File: config.mk
export PLATFORM = asap7
export DESIGN_NAME = control_pipeline_flat
export DESIGN_NICKNAME = d
export VERILOG_FILES = /design/src/rtl/control_pipeline_if.sv /design/src/rtl/control_pipeline.sv /design/src/flat_wrapper.sv
export SDC_FILE = /design/constraint.sdc
export NUM_CORES = 1
export LEC_CHECK = 0
export BUFFER_PORTS_ARGS = -buffer_cell BUFx2_ASAP7_75t_R
export CORE_MARGIN = 3
export CORE_UTILIZATION = 36
export CORNER = BC
export DETAILED_ROUTE_END_ITERATION = 6
export REMOVE_ABC_BUFFERS = 1
export SYNTH_ARGS = -nofsm -noshare
export SYNTH_HDL_FRONTEND = slang
export SYNTH_SLANG_ARGS = --single-unit
export TNS_END_PERCENT = 30
File: constraint.sdc
# times in ps, capacitances in fF
create_clock -name clk -period 310 [get_ports clk]
set_clock_uncertainty 20 [all_clocks]
set_input_delay 15.5 -clock clk [delete_from_list [all_inputs] [get_ports clk]]
set_output_delay 15.5 -clock clk [all_outputs]
set_load 10 [all_outputs]
File: src/rtl/control_pipeline_if.sv
// rtl/control_pipeline_if.sv - decode-side inputs and per-stage control outputs of the control pipeline
interface control_pipeline_if;
  // Decode-stage control and register indices
  logic       id_RegWrite;
  logic       id_ALUSrc;
  logic       id_MemWrite;
  logic       id_ResultSrc;
  logic       id_Branch;
  logic [1:0] id_ALUOp;
  logic [4:0] id_rs1;
  logic [4:0] id_rs2;
  logic [4:0] id_rd;

  // ALU zero flag for the instruction currently in EX
  logic       ex_Zero;

  // EX-stage control
  logic       ex_ALUSrc;
  logic [1:0] ex_ALUOp;
  logic [4:0] ex_rd;

  // MEM-stage control
  logic       mem_MemWrite;
  logic       mem_RegWrite;
  logic [4:0] mem_rd;

  // WB-stage control
  logic       wb_RegWrite;
  logic       wb_ResultSrc;
  logic [4:0] wb_rd;

  // Hazard and redirect controls
  logic       stall_F;
  logic       stall_D;
  logic       flush_D;
  logic       PCSrc_E;

  modport master (
    output id_RegWrite, id_ALUSrc, id_MemWrite, id_ResultSrc, id_Branch,
    output id_ALUOp, id_rs1, id_rs2, id_rd, ex_Zero,
    input  ex_ALUSrc, ex_ALUOp, ex_rd,
    input  mem_MemWrite, mem_RegWrite, mem_rd,
    input  wb_RegWrite, wb_ResultSrc, wb_rd,
    input  stall_F, stall_D, flush_D, PCSrc_E
  );

  modport slave (
    input  id_RegWrite, id_ALUSrc, id_MemWrite, id_ResultSrc, id_Branch,
    input  id_ALUOp, id_rs1, id_rs2, id_rd, ex_Zero,
    output ex_ALUSrc, ex_ALUOp, ex_rd,
    output mem_MemWrite, mem_RegWrite, mem_rd,
    output wb_RegWrite, wb_ResultSrc, wb_rd,
    output stall_F, stall_D, flush_D, PCSrc_E
  );
endinterface

File: src/rtl/control_pipeline.sv
// rtl/control_pipeline.sv - ID/EX, EX/MEM, MEM/WB control registers with load-use stall and branch flush
module control_pipeline (
  input  logic               clk,
  input  logic               rst_n,
  control_pipeline_if.slave  bus
);

  // Control word carried by every stage register
  typedef struct packed {
    logic       reg_write;
    logic       alu_src;
    logic       mem_write;
    logic       result_src;
    logic       branch;
    logic [1:0] alu_op;
    logic [4:0] rd;
  } stage_t;

  localparam stage_t BUBBLE = '0;

  stage_t id_ex_d,  id_ex_q;
  stage_t ex_mem_d, ex_mem_q;
  stage_t mem_wb_d, mem_wb_q;

  logic pc_src_e;
  logic load_use;
  logic ex_rd_nonzero;
  logic ex_rd_matches;

  // Redirect: the branch in EX is taken when the ALU reports equality.
  assign pc_src_e = id_ex_q.branch & bus.ex_Zero;

  // Load-use: a load in EX writes a register the instruction in ID reads.
  // Only ID/EX state and the decode source indices feed this path.
  assign ex_rd_nonzero = (id_ex_q.rd != 5'd0);
  assign ex_rd_matches = (id_ex_q.rd == bus.id_rs1) | (id_ex_q.rd == bus.id_rs2);
  assign load_use      = id_ex_q.result_src & id_ex_q.reg_write & ex_rd_nonzero & ex_rd_matches;

  // A taken branch wins over load-use: the dependent instruction is being
  // flushed anyway, so stalling for it would only cost a cycle.
  assign bus.PCSrc_E = pc_src_e;
  assign bus.flush_D = pc_src_e;
  assign bus.stall_F = load_use & ~pc_src_e;
  assign bus.stall_D = load_use & ~pc_src_e;

  // ID/EX next value: decode controls, or a bubble on flush or load-use stall
  always_comb begin
    id_ex_d            = BUBBLE;
    id_ex_d.reg_write  = bus.id_RegWrite & (bus.id_rd != 5'd0);
    id_ex_d.alu_src    = bus.id_ALUSrc;
    id_ex_d.mem_write  = bus.id_MemWrite;
    id_ex_d.result_src = bus.id_ResultSrc;
    id_ex_d.branch     = bus.id_Branch;
    id_ex_d.alu_op     = bus.id_ALUOp;
    id_ex_d.rd         = bus.id_rd;
    if (pc_src_e || load_use) begin
      id_ex_d = BUBBLE;
    end
  end

  // EX/MEM and MEM/WB next values: nothing stalls downstream of EX
  always_comb begin
    ex_mem_d = id_ex_q;
    mem_wb_d = ex_mem_q;
  end

  // Stage registers; reset discards every in-flight instruction at once
  always_ff @(posedge clk or negedge rst_n) begin
    if (!rst_n) begin
      id_ex_q  <= BUBBLE;
      ex_mem_q <= BUBBLE;
      mem_wb_q <= BUBBLE;
    end else begin
      id_ex_q  <= id_ex_d;
      ex_mem_q <= ex_mem_d;
      mem_wb_q <= mem_wb_d;
    end
  end

  // Stage outputs
  assign bus.ex_ALUSrc    = id_ex_q.alu_src;
  assign bus.ex_ALUOp     = id_ex_q.alu_op;
  assign bus.ex_rd        = id_ex_q.rd;

  assign bus.mem_MemWrite = ex_mem_q.mem_write;
  assign bus.mem_RegWrite = ex_mem_q.reg_write;
  assign bus.mem_rd       = ex_mem_q.rd;

  assign bus.wb_RegWrite  = mem_wb_q.reg_write;
  assign bus.wb_ResultSrc = mem_wb_q.result_src;
  assign bus.wb_rd        = mem_wb_q.rd;

  // MEM/WB carries the full control word for uniformity; the fields that
  // have no consumer in WB are gathered here.
  logic unused_mem_wb;
  assign unused_mem_wb = ^{mem_wb_q.alu_src, mem_wb_q.mem_write,
                           mem_wb_q.branch, mem_wb_q.alu_op};

endmodule

File: src/flat_wrapper.sv
// flat-port wrapper written by rule: the top's interface ports become plain ports
module control_pipeline_flat 
  (clk, rst_n, bus_id_RegWrite, bus_id_ALUSrc, bus_id_MemWrite, bus_id_ResultSrc, bus_id_Branch, bus_id_ALUOp, bus_id_rs1, bus_id_rs2, bus_id_rd, bus_ex_Zero, bus_ex_ALUSrc, bus_ex_ALUOp, bus_ex_rd, bus_mem_MemWrite, bus_mem_RegWrite, bus_mem_rd, bus_wb_RegWrite, bus_wb_ResultSrc, bus_wb_rd, bus_stall_F, bus_stall_D, bus_flush_D, bus_PCSrc_E);
  control_pipeline_if bus_i ();
  input  logic clk;
  input  logic rst_n;
  input wire logic [$bits(bus_i.id_RegWrite)-1:0] bus_id_RegWrite;
  input wire logic [$bits(bus_i.id_ALUSrc)-1:0] bus_id_ALUSrc;
  input wire logic [$bits(bus_i.id_MemWrite)-1:0] bus_id_MemWrite;
  input wire logic [$bits(bus_i.id_ResultSrc)-1:0] bus_id_ResultSrc;
  input wire logic [$bits(bus_i.id_Branch)-1:0] bus_id_Branch;
  input wire logic [$bits(bus_i.id_ALUOp)-1:0] bus_id_ALUOp;
  input wire logic [$bits(bus_i.id_rs1)-1:0] bus_id_rs1;
  input wire logic [$bits(bus_i.id_rs2)-1:0] bus_id_rs2;
  input wire logic [$bits(bus_i.id_rd)-1:0] bus_id_rd;
  input wire logic [$bits(bus_i.ex_Zero)-1:0] bus_ex_Zero;
  output wire logic [$bits(bus_i.ex_ALUSrc)-1:0] bus_ex_ALUSrc;
  output wire logic [$bits(bus_i.ex_ALUOp)-1:0] bus_ex_ALUOp;
  output wire logic [$bits(bus_i.ex_rd)-1:0] bus_ex_rd;
  output wire logic [$bits(bus_i.mem_MemWrite)-1:0] bus_mem_MemWrite;
  output wire logic [$bits(bus_i.mem_RegWrite)-1:0] bus_mem_RegWrite;
  output wire logic [$bits(bus_i.mem_rd)-1:0] bus_mem_rd;
  output wire logic [$bits(bus_i.wb_RegWrite)-1:0] bus_wb_RegWrite;
  output wire logic [$bits(bus_i.wb_ResultSrc)-1:0] bus_wb_ResultSrc;
  output wire logic [$bits(bus_i.wb_rd)-1:0] bus_wb_rd;
  output wire logic [$bits(bus_i.stall_F)-1:0] bus_stall_F;
  output wire logic [$bits(bus_i.stall_D)-1:0] bus_stall_D;
  output wire logic [$bits(bus_i.flush_D)-1:0] bus_flush_D;
  output wire logic [$bits(bus_i.PCSrc_E)-1:0] bus_PCSrc_E;
  assign bus_i.id_RegWrite = bus_id_RegWrite;
  assign bus_i.id_ALUSrc = bus_id_ALUSrc;
  assign bus_i.id_MemWrite = bus_id_MemWrite;
  assign bus_i.id_ResultSrc = bus_id_ResultSrc;
  assign bus_i.id_Branch = bus_id_Branch;
  assign bus_i.id_ALUOp = bus_id_ALUOp;
  assign bus_i.id_rs1 = bus_id_rs1;
  assign bus_i.id_rs2 = bus_id_rs2;
  assign bus_i.id_rd = bus_id_rd;
  assign bus_i.ex_Zero = bus_ex_Zero;
  assign bus_ex_ALUSrc = bus_i.ex_ALUSrc;
  assign bus_ex_ALUOp = bus_i.ex_ALUOp;
  assign bus_ex_rd = bus_i.ex_rd;
  assign bus_mem_MemWrite = bus_i.mem_MemWrite;
  assign bus_mem_RegWrite = bus_i.mem_RegWrite;
  assign bus_mem_rd = bus_i.mem_rd;
  assign bus_wb_RegWrite = bus_i.wb_RegWrite;
  assign bus_wb_ResultSrc = bus_i.wb_ResultSrc;
  assign bus_wb_rd = bus_i.wb_rd;
  assign bus_stall_F = bus_i.stall_F;
  assign bus_stall_D = bus_i.stall_D;
  assign bus_flush_D = bus_i.flush_D;
  assign bus_PCSrc_E = bus_i.PCSrc_E;
  control_pipeline u_core (.clk(clk), .rst_n(rst_n), .bus(bus_i));
endmodule
# Word level (Yosys, flattened, before mapping)
# Cells that the tools add are included.
[word_totals]
output_inout_bits = 26
reg_bits = 27
in_bits = 25
elab_cells = 28
[op_classes]
reduce_logical = 3
bitwise = 8
mux = 1
eq_ne = 2
[op_table]
columns = ["cell", "count"]
rows = [
  ["12-bit 2-to-1 mux", 1],
  ["5-bit equality test", 2],
  ["5-bit nonzero test", 2],
  ["1-bit AND", 6],
  ["1-bit logical OR", 1],
  ["1-bit NOT", 1],
  ["1-bit OR", 1],
]

# Longest topological paths before layout
# Gate-level depths: netlist of the first run.
[logic_depth]
depth_word = 5
depth_mapped = 6
mapped_depth_nobuf = 4

# Worst setup path after synthesis of the first run
# Ideal clock, no wire load.
[synth_path]
kind = "reg-to-output"
start = "register u_core.id_ex_q, in the netlist u_core.bus.ex_rd[2]"
end = "output port bus_stall_F"
n_path_buf = 2
t_arrival_ps = 212.9
setup_slack_ps = 61.6
path_stages_with_launch = 7
t_required_ps = 274.5
cell_sequence = "DFFASRHQNx1 -> XNOR2x2 -> OR5x1 -> AO21x2 -> BUFx6f -> NOR2x1 -> BUFx2"
[synth_between]
elab_chain_len = 4
word_cells_on_any_way = 7
cone_classes = "eq/ne (2); bitwise (4); reduce/logical (1)"
[synth_rtl]
columns = ["item", "line_no", "text"]
rows = [
  ["start: declaration", "control_pipeline.sv:21", "stage_t id_ex_d, id_ex_q;"],
  ["start signal: assignment", "control_pipeline.sv:74", "id_ex_q <= id_ex_d;"],
  ["5-bit equality test or 5-bit nonzero test (tied branches)", "control_pipeline.sv:36, control_pipeline.sv:35", ""],
  ["1-bit OR or 1-bit AND (tied branches)", "control_pipeline.sv:36, control_pipeline.sv:37", ""],
  ["1-bit AND (*)", "control_pipeline.sv:37", "assign load_use = id_ex_q.result_src & id_ex_q.reg_write & ex_rd_nonzero & ex_rd_matches;"],
  ["1-bit AND (*)", "n/a", ""],
  ["end: declaration", "flat_wrapper.sv:26", "output wire logic [$bits(bus_i.stall_F)-1:0] bus_stall_F;"],
]
# Every way passes the cells marked *; elsewhere a longest branch is shown, timed or not.

# Worst setup path in the final report of the first run
[layout_path]
start = "register u_core.id_ex_q, in the netlist u_core.bus.ex_rd[2]"
end = "output port bus_stall_F"
[layout_between]
elab_chain_len = 4
word_cells_on_any_way = 7
cone_classes = "eq/ne (2); bitwise (4); reduce/logical (1)"
[layout_rtl]
columns = ["item", "line_no", "text"]
rows = [
  ["5-bit equality test or 5-bit nonzero test (tied branches)", "control_pipeline.sv:36, control_pipeline.sv:35", ""],
  ["1-bit OR or 1-bit AND (tied branches)", "control_pipeline.sv:36, control_pipeline.sv:37", ""],
  ["1-bit AND (*)", "control_pipeline.sv:37", ""],
  ["1-bit AND (*)", "control_pipeline.sv:43", "assign bus.stall_F = load_use & ~pc_src_e;"],
]
# Marks and branches as above.

==> metrics.yaml, run 1 <==
layout:
  fillCellCount: 226
  final_nets: 244
  syn_to_final_growth_pct: 55.16
  final_cells: 266
  antennaDiodeCount: 0
  layout_commonest_cell: "BUFx2"
  final_cell_mix: "BUFx2 (105), INVx1 (28), DFFASRHQNx1 (27), TIEHIx1 (27), XNOR2x2 (10)"
  drive_gt1_frac: 0.5826
placement:
  gp_congestion: 0.5216
  portBuffers: 50
  dp_cells: 210
  dp.final_hpwl_um: 330.5
global_routing:
  grt_use_total: 0.03275
  grt_max_degree: 28
  grt_pass1_wl_um: 657
  grt_overflow_total: 0
  grt_pass1_vias: 1321
worst_setup_path:
  cpMaxStageDelayCell: "DFFASRHQNx1"
  crit_family: "flip-flops"
  crit_path_start_kind: "flip-flop"
  crit_type: "flip-flop to output port"
  cp-end-kind: "output port"
  r2r_start: "u_core.bus.ex_rd[2]"
  crit_chain: "XNOR2x2 > OR5x1 > AO21x2 > NOR2x1 > BUFx2"
  slowest_delay_ps: 57
  reg2reg_depth: 5
  worst-r2r-setup-slack_ps: 107
  critPathBufInv: 1
  required_ps: 275
  cp_max_fo: 13
  r2r_end: "u_core.ex_mem_d[11]"
  cp.arrival_ps: 233
sta:
  drv_slew: 0
  rsz0062_at_grt: "no"
  setup_viol: 0
  final-hold-violation-count: 0
  slew_headroom: 0.7367
  fin_setup_tns_ps: 0
  period_needed_ps: 268.6
  fmax_ghz: 3.722
  worst_pin_slew_ps: 84.25
  fin_crit_sh: 0.8666
cts:
  clk_path_buf_depth: 2
  cts_resized: 0
  htreeDepth: 1
  ctsRootBufferMaster: "BUFx2"
  clock_latency_ps: 39
  cts_tree: "built"
  cts_inserted_buffers: 3
  clock_sinks: 27
  cts.clk_slew.worst_paths_ps: 35
routing:
  m3WireLength_um: 183
  num_vias: 1229
  routedWlPerCell_um: 1.605
  m4WireLength_um: 92
  ant_nets: 0
  wl_um: 427
  firstDrtPassIters: 4
  drt-m2-wl_um: 110
  avgViaCountPerCell: 4.620
  drc: 0
  drt_iter0_drc: 26
power:
  p_per_area_nw_per_um2: 10580
  combPwrFrac: 0.356
  power_uw: 269.1
  sw_frac_of_total: 0.3789
  power.leakage_uw: 0.01153
  peakVddDrop_mv: 2.183
  p_switching_uw: 102.0
  pwr-share-seq: 0.433
  internal_power_uw: 167.1
  clockPowerShare: 0.210
flow_run:
  drv_cap: 0
logic_synthesis:
  syn_avg_cell_area_sq_um: 0.1607
  yosys.area_share.xor_xnor: 0.09786
  ys_ff_latch: 27
  yosys.area_share.simple: 0.1183
  yosysSeqAreaShare: 0.6246
  synth_fa_ha_area_frac: 0
  yosys_warnings: 1
  synth_cell_types: 15
  synth_compound_area_frac: 0.006228
  synth_comb_area_leader: "buffers and inverters"
  synthCells: 102
  synthesis.area_sq_um: 16.39
die:
  die_w_um: 12.75
  coreArea_sq_um: 43.39
  pin_count: 51
  die_h_um: 12.75
  die_area_sq_um: 162.5
  num_rows: 24
  start_util: 0.3777
min_path:
  hold_depth: 4
  min_path_type: "primary input to flip-flop"
  hold_end: "u_core.ex_mem_d[7]"
  hold_start: "bus_ex_Zero"
status:
  status: "completed"
==> power by group through the flow <==
stage	combinational, uW	sequential (uW)	clock, uW
2_1_floorplan	57.1	119	0
3_3_place_gp	80.1	119	0
3_5_place_dp	80.7	120	0
4_1_cts	96.1	117	57.7
5_1_grt	99.7	117	61.2
6_report	95.9	117	56.6
==> state kept, by name (all words and copies together), names as in the netlist <==
register	cells
u_core.bus.wb_RegWrite	1
u_core.bus.ex_ALUSrc	1
u_core.bus.mem_rd	5
u_core.bus.mem_MemWrite	1
u_core.bus.ex_rd	5
u_core.ex_mem_q	1
u_core.bus.wb_ResultSrc	1
u_core.bus.ex_ALUOp	2
u_core.ex_mem_d	4
u_core.bus.mem_RegWrite	1
u_core.bus.wb_rd	5
==> worst register-to-register path: stages, from the launching register on <==
cell         delay (ps)
DFFASRHQNx1          57
AND5x1               33
OR3x1                14
AO21x2               24
AND4x2               32
BUFx2                13
==> kinds of logic after synthesis <==
| family | count (synthesis) |
|---|---|
| compound gates | 1 |
| xor+xnor | 10 |
| buf+inv | 44 |
| flops | 27 |
| other cells | 1 |
| simple gates | 19 |
==> cell type report <==
cell class              count  area (sq um)  share of cell area
clock buffers               3        0.2187            0.008601
clock inverters             1       0.08748            0.003440
inverters                  28         1.225             0.04817
multi-input cells          30         3.645              0.1433
flip-flops and latches     27         10.24              0.4025
well taps                  48         1.400             0.05505
tie cells                  27         1.181             0.04644
repair buffers            102         7.436              0.2924
==> per-layer routing <==
| layer | part of all wire | vias to the layer above | global-route usage |
|---|---|---|---|
| M1 | - | 492 | - |
| M2 | 0.26 | 633 | 0.04313 |
| M3 | 0.43 | 73 | 0.06215 |
| M4 | 0.22 | 29 | 0.03889 |
| M5 | 0.094 | 2 | 0.01966 |
| M6 | 0 | 0 | 0 |
| M7 | 0 | - | 0 |
==> how the worst max path moves through the flow <==
stage | startpoint | endpoint | slack [ps] | cells after the start
after floorplan | u_core.ex_mem_d[7] | bus_stall_D | 47 | 4
after global placement | u_core.bus.ex_rd[2] | bus_stall_D | 96 | 5
after detailed placement | u_core.bus.ex_rd[2] | bus_stall_F | 92 | 5
after CTS | u_core.bus.ex_rd[2] | bus_stall_F | 44 | 5
after global routing | u_core.bus.ex_rd[2] | bus_stall_F | 35 | 5
final | u_core.bus.ex_rd[2] | bus_stall_F | 41 | 5
==> cell usage after synthesis (all sizes together) <==
| cell | n | area share |
|---|---|---|
| DFFASRHQN | 27 | 0.62 |
| NAND2 | 1 | 0.0053 |
| BUF | 16 | 0.076 |
| OR3 | 1 | 0.0053 |
| TIEHI | 1 | 0.0027 |
| INV | 28 | 0.075 |
| OR5 | 3 | 0.021 |
| AND5 | 1 | 0.0071 |
| AND3 | 11 | 0.067 |
| XNOR2 | 10 | 0.098 |
| NOR2 | 1 | 0.0053 |
| AO21 | 1 | 0.0062 |
| AND4 | 1 | 0.0071 |
==> what timing repair did <==
item,4_1_cts,5_1_grt
hold buffers,52,0
setup endpoints to repair,0,0
setup buffers,0,0
endpoints found under the hold margin,39,0
==> through the flow <==
step                  util  instance area (sq um)  setup WS (ps)  hold WS (ps)
floorplan                -                  16.29          46.95        -21.40
global placement    0.4916                  21.33          95.87         6.963
detailed placement  0.4916                  21.33          91.53         6.924
CTS                 0.5860                  25.43          44.02         2.934
global route        0.5860                  25.43          34.58         4.344
finish              0.5860                  25.43          41.36         4.205
(Power assumes the default switching activity.)
==> inputs of run 2 (changes only) <==
==> constraint.sdc (replaced) <==
# times in ps, capacitances in fF
create_clock -name clk -period 310 [get_ports clk]
set_clock_uncertainty 20 [all_clocks]
set_input_delay 31 -clock clk [delete_from_list [all_inputs] [get_ports clk]]
set_output_delay 31 -clock clk [all_outputs]
set_load 10 [all_outputs]
==> metrics.yaml, run 2 (synthesis results as in run 1) <==
cts:
  cts_tree: "built"
  postCtsSetupBuffers: 0
  cts.clk_slew.worst_paths_ps: 32
  clock_latency_ps: 37
  holdBufCountCts: 26
  clk_path_buf_depth: 2
  ctsRootBufferMaster: "BUFx2"
  htreeDepth: 1
  cts_resized: 0
  cts_inserted_buffers: 3
  clock_sinks: 27
worst_setup_path:
  slowest_delay_ps: 56
  crit_path_start_kind: "flip-flop"
  reg2reg_depth: 4
  required_ps: 259
  cpMaxStageDelayCell: "DFFASRHQNx1"
  cp-end-kind: "output port"
  cp.arrival_ps: 229
  crit_chain: "XNOR2x2 > OR5x1 > AO21x2 > NOR2x1 > BUFx2"
  cp_max_fo: 13
  crit_type: "flip-flop to output port"
routing:
  ant_nets: 0
  firstDrtPassIters: 2
  m3WireLength_um: 166
  wl_um: 387
  drc: 0
  routedWlPerCell_um: 1.613
  m4WireLength_um: 95
  drt-m2-wl_um: 94
  avgViaCountPerCell: 4.571
  num_vias: 1097
  drt_iter0_drc: 24
  top_layer_used: "M5"
layout:
  fillCellCount: 237
  multiInputGateArea_sq_um: 3.645
  antennaDiodeCount: 0
  ff_latch_area_sq_um: 10.24
  final_nets: 218
  layout_commonest_cell: "BUFx2"
  final_cell_mix: "BUFx2 (79), INVx1 (28), DFFASRHQNx1 (27), TIEHIx1 (27), XNOR2x2 (10)"
  syn_to_final_growth_pct: 44.48
  drive_gt1_frac: 0.5260
die:
  die_w_um: 12.75
  die_area_sq_um: 162.5
  coreArea_sq_um: 43.39
  pin_count: 51
  start_util: 0.3777
  num_rows: 24
  die_h_um: 12.75
sta:
  worst_pin_slew_ps: 84.80
  timing.hold.ws_ps: 3.281
  period_needed_ps: 280.2
  fin_setup_tns_ps: 0
  fin_crit_sh: 0.9038
  rsz0062_at_grt: "no"
  fmax_ghz: 3.569
  slew_headroom: 0.7350
  setup_viol: 0
  final-hold-violation-count: 0
  drv_slew: 0
global_routing:
  grt_pass1_wl_um: 605
  grt_use_total: 0.03011
  grt_max_degree: 28
  grt_overflow_total: 0
  grt_pass1_vias: 1179
placement:
  gp_congestion: 0.5216
  portBuffers: 50
  dp.final_hpwl_um: 330
min_path:
  min_path_type: "primary input to async pin"
power:
  power.leakage_uw: 0.01058
  peakVddDrop_mv: 2.384
  p_per_area_nw_per_um2: 11680
status:
  status: "completed"
flow_run:
  drv_cap: 0
run 2: cell count changes in the layout (fill, tap and decap cells not counted), sizes merged:
cell and delta:
INV -1, BUF -25
run 2: critical path, delay by kind of cell, from the launching register on:
| family | cells | cell delay, ps |
|---|---|---|
| DFF | 1 | 56 |
| and+or+nand+nor | 2 | 45 |
| AOI/OAI and AO/OA | 1 | 30 |
| xor gates and xnor gates | 1 | 28 |
| buffers and inverters | 1 | 28 |
run 2: worst paths after layout:
kind / slack [ps] / endpoint / start
max: 30 / bus_stall_F / u_core.bus.ex_rd[2]
min: 3 / u_core.bus.wb_ResultSrc / rst_n
max reg2reg: 119 / u_core.ex_mem_d[11] / u_core.bus.ex_rd[2]
min reg2reg: 9 / u_core.bus.wb_rd[2] / u_core.bus.mem_rd[2]
max in group asynchronous: 244 / u_core.bus.ex_rd[3] / rst_n
min in group clk: 3 / u_core.bus.ex_ALUSrc / bus_id_ALUSrc
run 2: where the power goes:
part / internal [uW] / switching (uW)
Sequential: 111 / 5.11
Combinational: 33.4 / 53.4
Clock: 35.2 / 37.9
Total: 180 / 96.4
run 2: cell type report:
type / instances / area share
tap: 48 / 0.05911
tie: 27 / 0.04988
timing repair buffer: 76 / 0.2340
clock buffer: 4 / 0.01909
sequential: 27 / 0.4323
inverter: 28 / 0.05172
multi-input combinational: 30 / 0.1539
run 2: routing by layer:
metal,global-route usage,vias to the layer above
M7,0,-
M6,0,0
M5,0.01474,0
M4,0.03913,30
M3,0.05644,71
M2,0.04038,556
M1,-,440
run 2: through the flow:
step | instances | worst slack [ps] | instance area [sq um] | util | total power (uW)
6_report | 240 | 29.81 | 23.68 | 0.5457 | 276.6
5_1_grt | 240 | 24.07 | 23.68 | 0.5457 | 286.1
4_1_cts | 240 | 30.36 | 23.68 | 0.5457 | 278.9
3_5_place_dp | 210 | 75.81 | 21.33 | 0.4916 | 200.3
3_3_place_gp | 210 | 80.37 | 21.33 | 0.4916 | 199.5
2_1_floorplan | 112 | 31.45 | 16.29 | - | 176.1
==> inputs of run 3 (changes only) <==
- SKIP_CTS_REPAIR_TIMING: not set -> 1
- clock period: 310 -> 360 ps (I/O delays scaled with it)
==> metrics.yaml, run 3 (synthesis results as in run 1) <==
layout:
  syn_to_final_growth_pct: 44.48
  final_cell_mix: "BUFx2 (81), INVx1 (28), DFFASRHQNx1 (27), TIEHIx1 (27), XNOR2x2 (10)"
  drive_gt1_frac: 0.5309
  fillCellCount: 232
  antennaDiodeCount: 0
  final_nets: 220
  layout_commonest_cell: "BUFx2"
routing:
  routedWlPerCell_um: 1.645
  drc: 0
  firstDrtPassIters: 2
  avgViaCountPerCell: 4.521
  wl_um: 398
  drt_iter0_drc: 17
  num_vias: 1094
  ant_nets: 0
worst_setup_path:
  crit_chain: "XNOR2x2 > OR5x1 > AO21x2 > NOR2x1 > BUFx2"
  crit_type: "flip-flop to output port"
  cpMaxStageDelayCell: "DFFASRHQNx1"
  crit_family: "flip-flops"
  cp_max_fo: 13
  crit_path_start_kind: "flip-flop"
  cp.arrival_ps: 230
  critPathBufInv: 1
  slowest_delay_ps: 57
  required_ps: 304
  cp-end-kind: "output port"
flow_run:
  drv_cap: 0
min_path:
  min_path_type: "primary input to flip-flop"
sta:
  slew_headroom: 0.7938
  fin_setup_tns_ps: 0
  fmax_ghz: 3.491
  final-hold-violation-count: 0
  timing.hold.ws_ps: 6.674
  fin_crit_sh: 0.7956
  setup_ws_ps: 73.57
  period_needed_ps: 286.4
  setup_viol: 0
  drv_slew: 0
  worst_pin_slew_ps: 65.97
  rsz0062_at_grt: "no"
die:
  num_rows: 24
  start_util: 0.3777
  die_h_um: 12.75
  die_w_um: 12.75
  pin_count: 51
  die_area_sq_um: 162.5
  coreArea_sq_um: 43.39
global_routing:
  use_m2: 0.04017
  globalRoutem3Util: 0.04795
  use_m4: 0.03623
  grt_use_total: 0.02848
  grt_overflow_total: 0
  grt_max_degree: 28
  busiest_layer: "M3"
  grt_pass1_wl_um: 556
  grt_pass1_vias: 1063
placement:
  portBuffers: 50
  gp_congestion: 0.5216
  dp.final_hpwl_um: 330.5
  detailedPlace.worstSlack_ps: 121.0
cts:
  cts.clk_slew.worst_paths_ps: 35
  ctsRootBufferMaster: "BUFx2"
  cts_inserted_buffers: 3
  htreeDepth: 1
  cts_tree: "built"
  clock_latency_ps: 39
  clk_path_buf_depth: 2
  clock_sinks: 27
power:
  p_per_area_nw_per_um2: 9456
  power.leakage_uw: 0.01051
  peakVddDrop_mv: 2.033
status:
  status: "completed"
[run 3: cell types whose count changed in the layout (fill, tap and decap cells not counted), sizes merged]
cell	change
INV	+1
BUF	+1
[run 3: worst paths after layout]
path	from	to	slack, ps	cells past startpoint
worst max-delay path	u_core.bus.ex_rd[2]	bus_stall_F	74	5
worst min-delay path	bus_id_RegWrite	u_core.ex_mem_d[11]	7	4
worst min register to register	u_core.bus.mem_rd[2]	u_core.bus.wb_rd[2]	8	1
worst max register to register	u_core.bus.ex_rd[2]	u_core.ex_mem_d[11]	170	4
min in group asynchronous	rst_n	u_core.bus.wb_rd[1]	9	4
max in group asynchronous	rst_n	u_core.bus.mem_RegWrite	263	5
[run 3: stage by stage]
step	power (uW)	util	cell area (sq um)	std cells
4_1_cts	219.6	0.4987	21.64	214
5_1_grt	232.3	0.5457	23.68	242
2_1_floorplan	151.7	-	16.29	112
3_3_place_gp	171.8	0.4916	21.33	210
3_5_place_dp	172.5	0.4916	21.33	210
6_report	223.9	0.5457	23.68	242
[run 3: cell type report]
cell class                      instances  area [sq um]  share of cell area
Sequential cell                        27         10.24              0.4323
Timing Repair Buffer                   78         5.686              0.2401
Multi-Input combinational cell         30         3.645              0.1539
Tap cell                               48         1.400             0.05911
Inverter                               28         1.225             0.05172
Tie cell                               27         1.181             0.04988
Clock buffer                            3        0.2187            0.009236
Clock inverter                          1       0.08748            0.003695
[run 3: worst min-delay path, delay by kind of cell]
family / cells / cell delay, ps
simple gates: 1 / 11
buf+inv: 3 / 34
[run 3: where the power goes]
part           internal, uW  switching (uW)
clock network          13.4            34.9
logic                  29.2            46.0
registers              95.9            4.40
[run 3: per-layer routing]
metal / part of all wire / wire, um
M6: 0 / 0
M4: 0.23 / 91
M2: 0.26 / 104
M7: 0 / 0
M5: 0.10 / 40
M3: 0.41 / 162
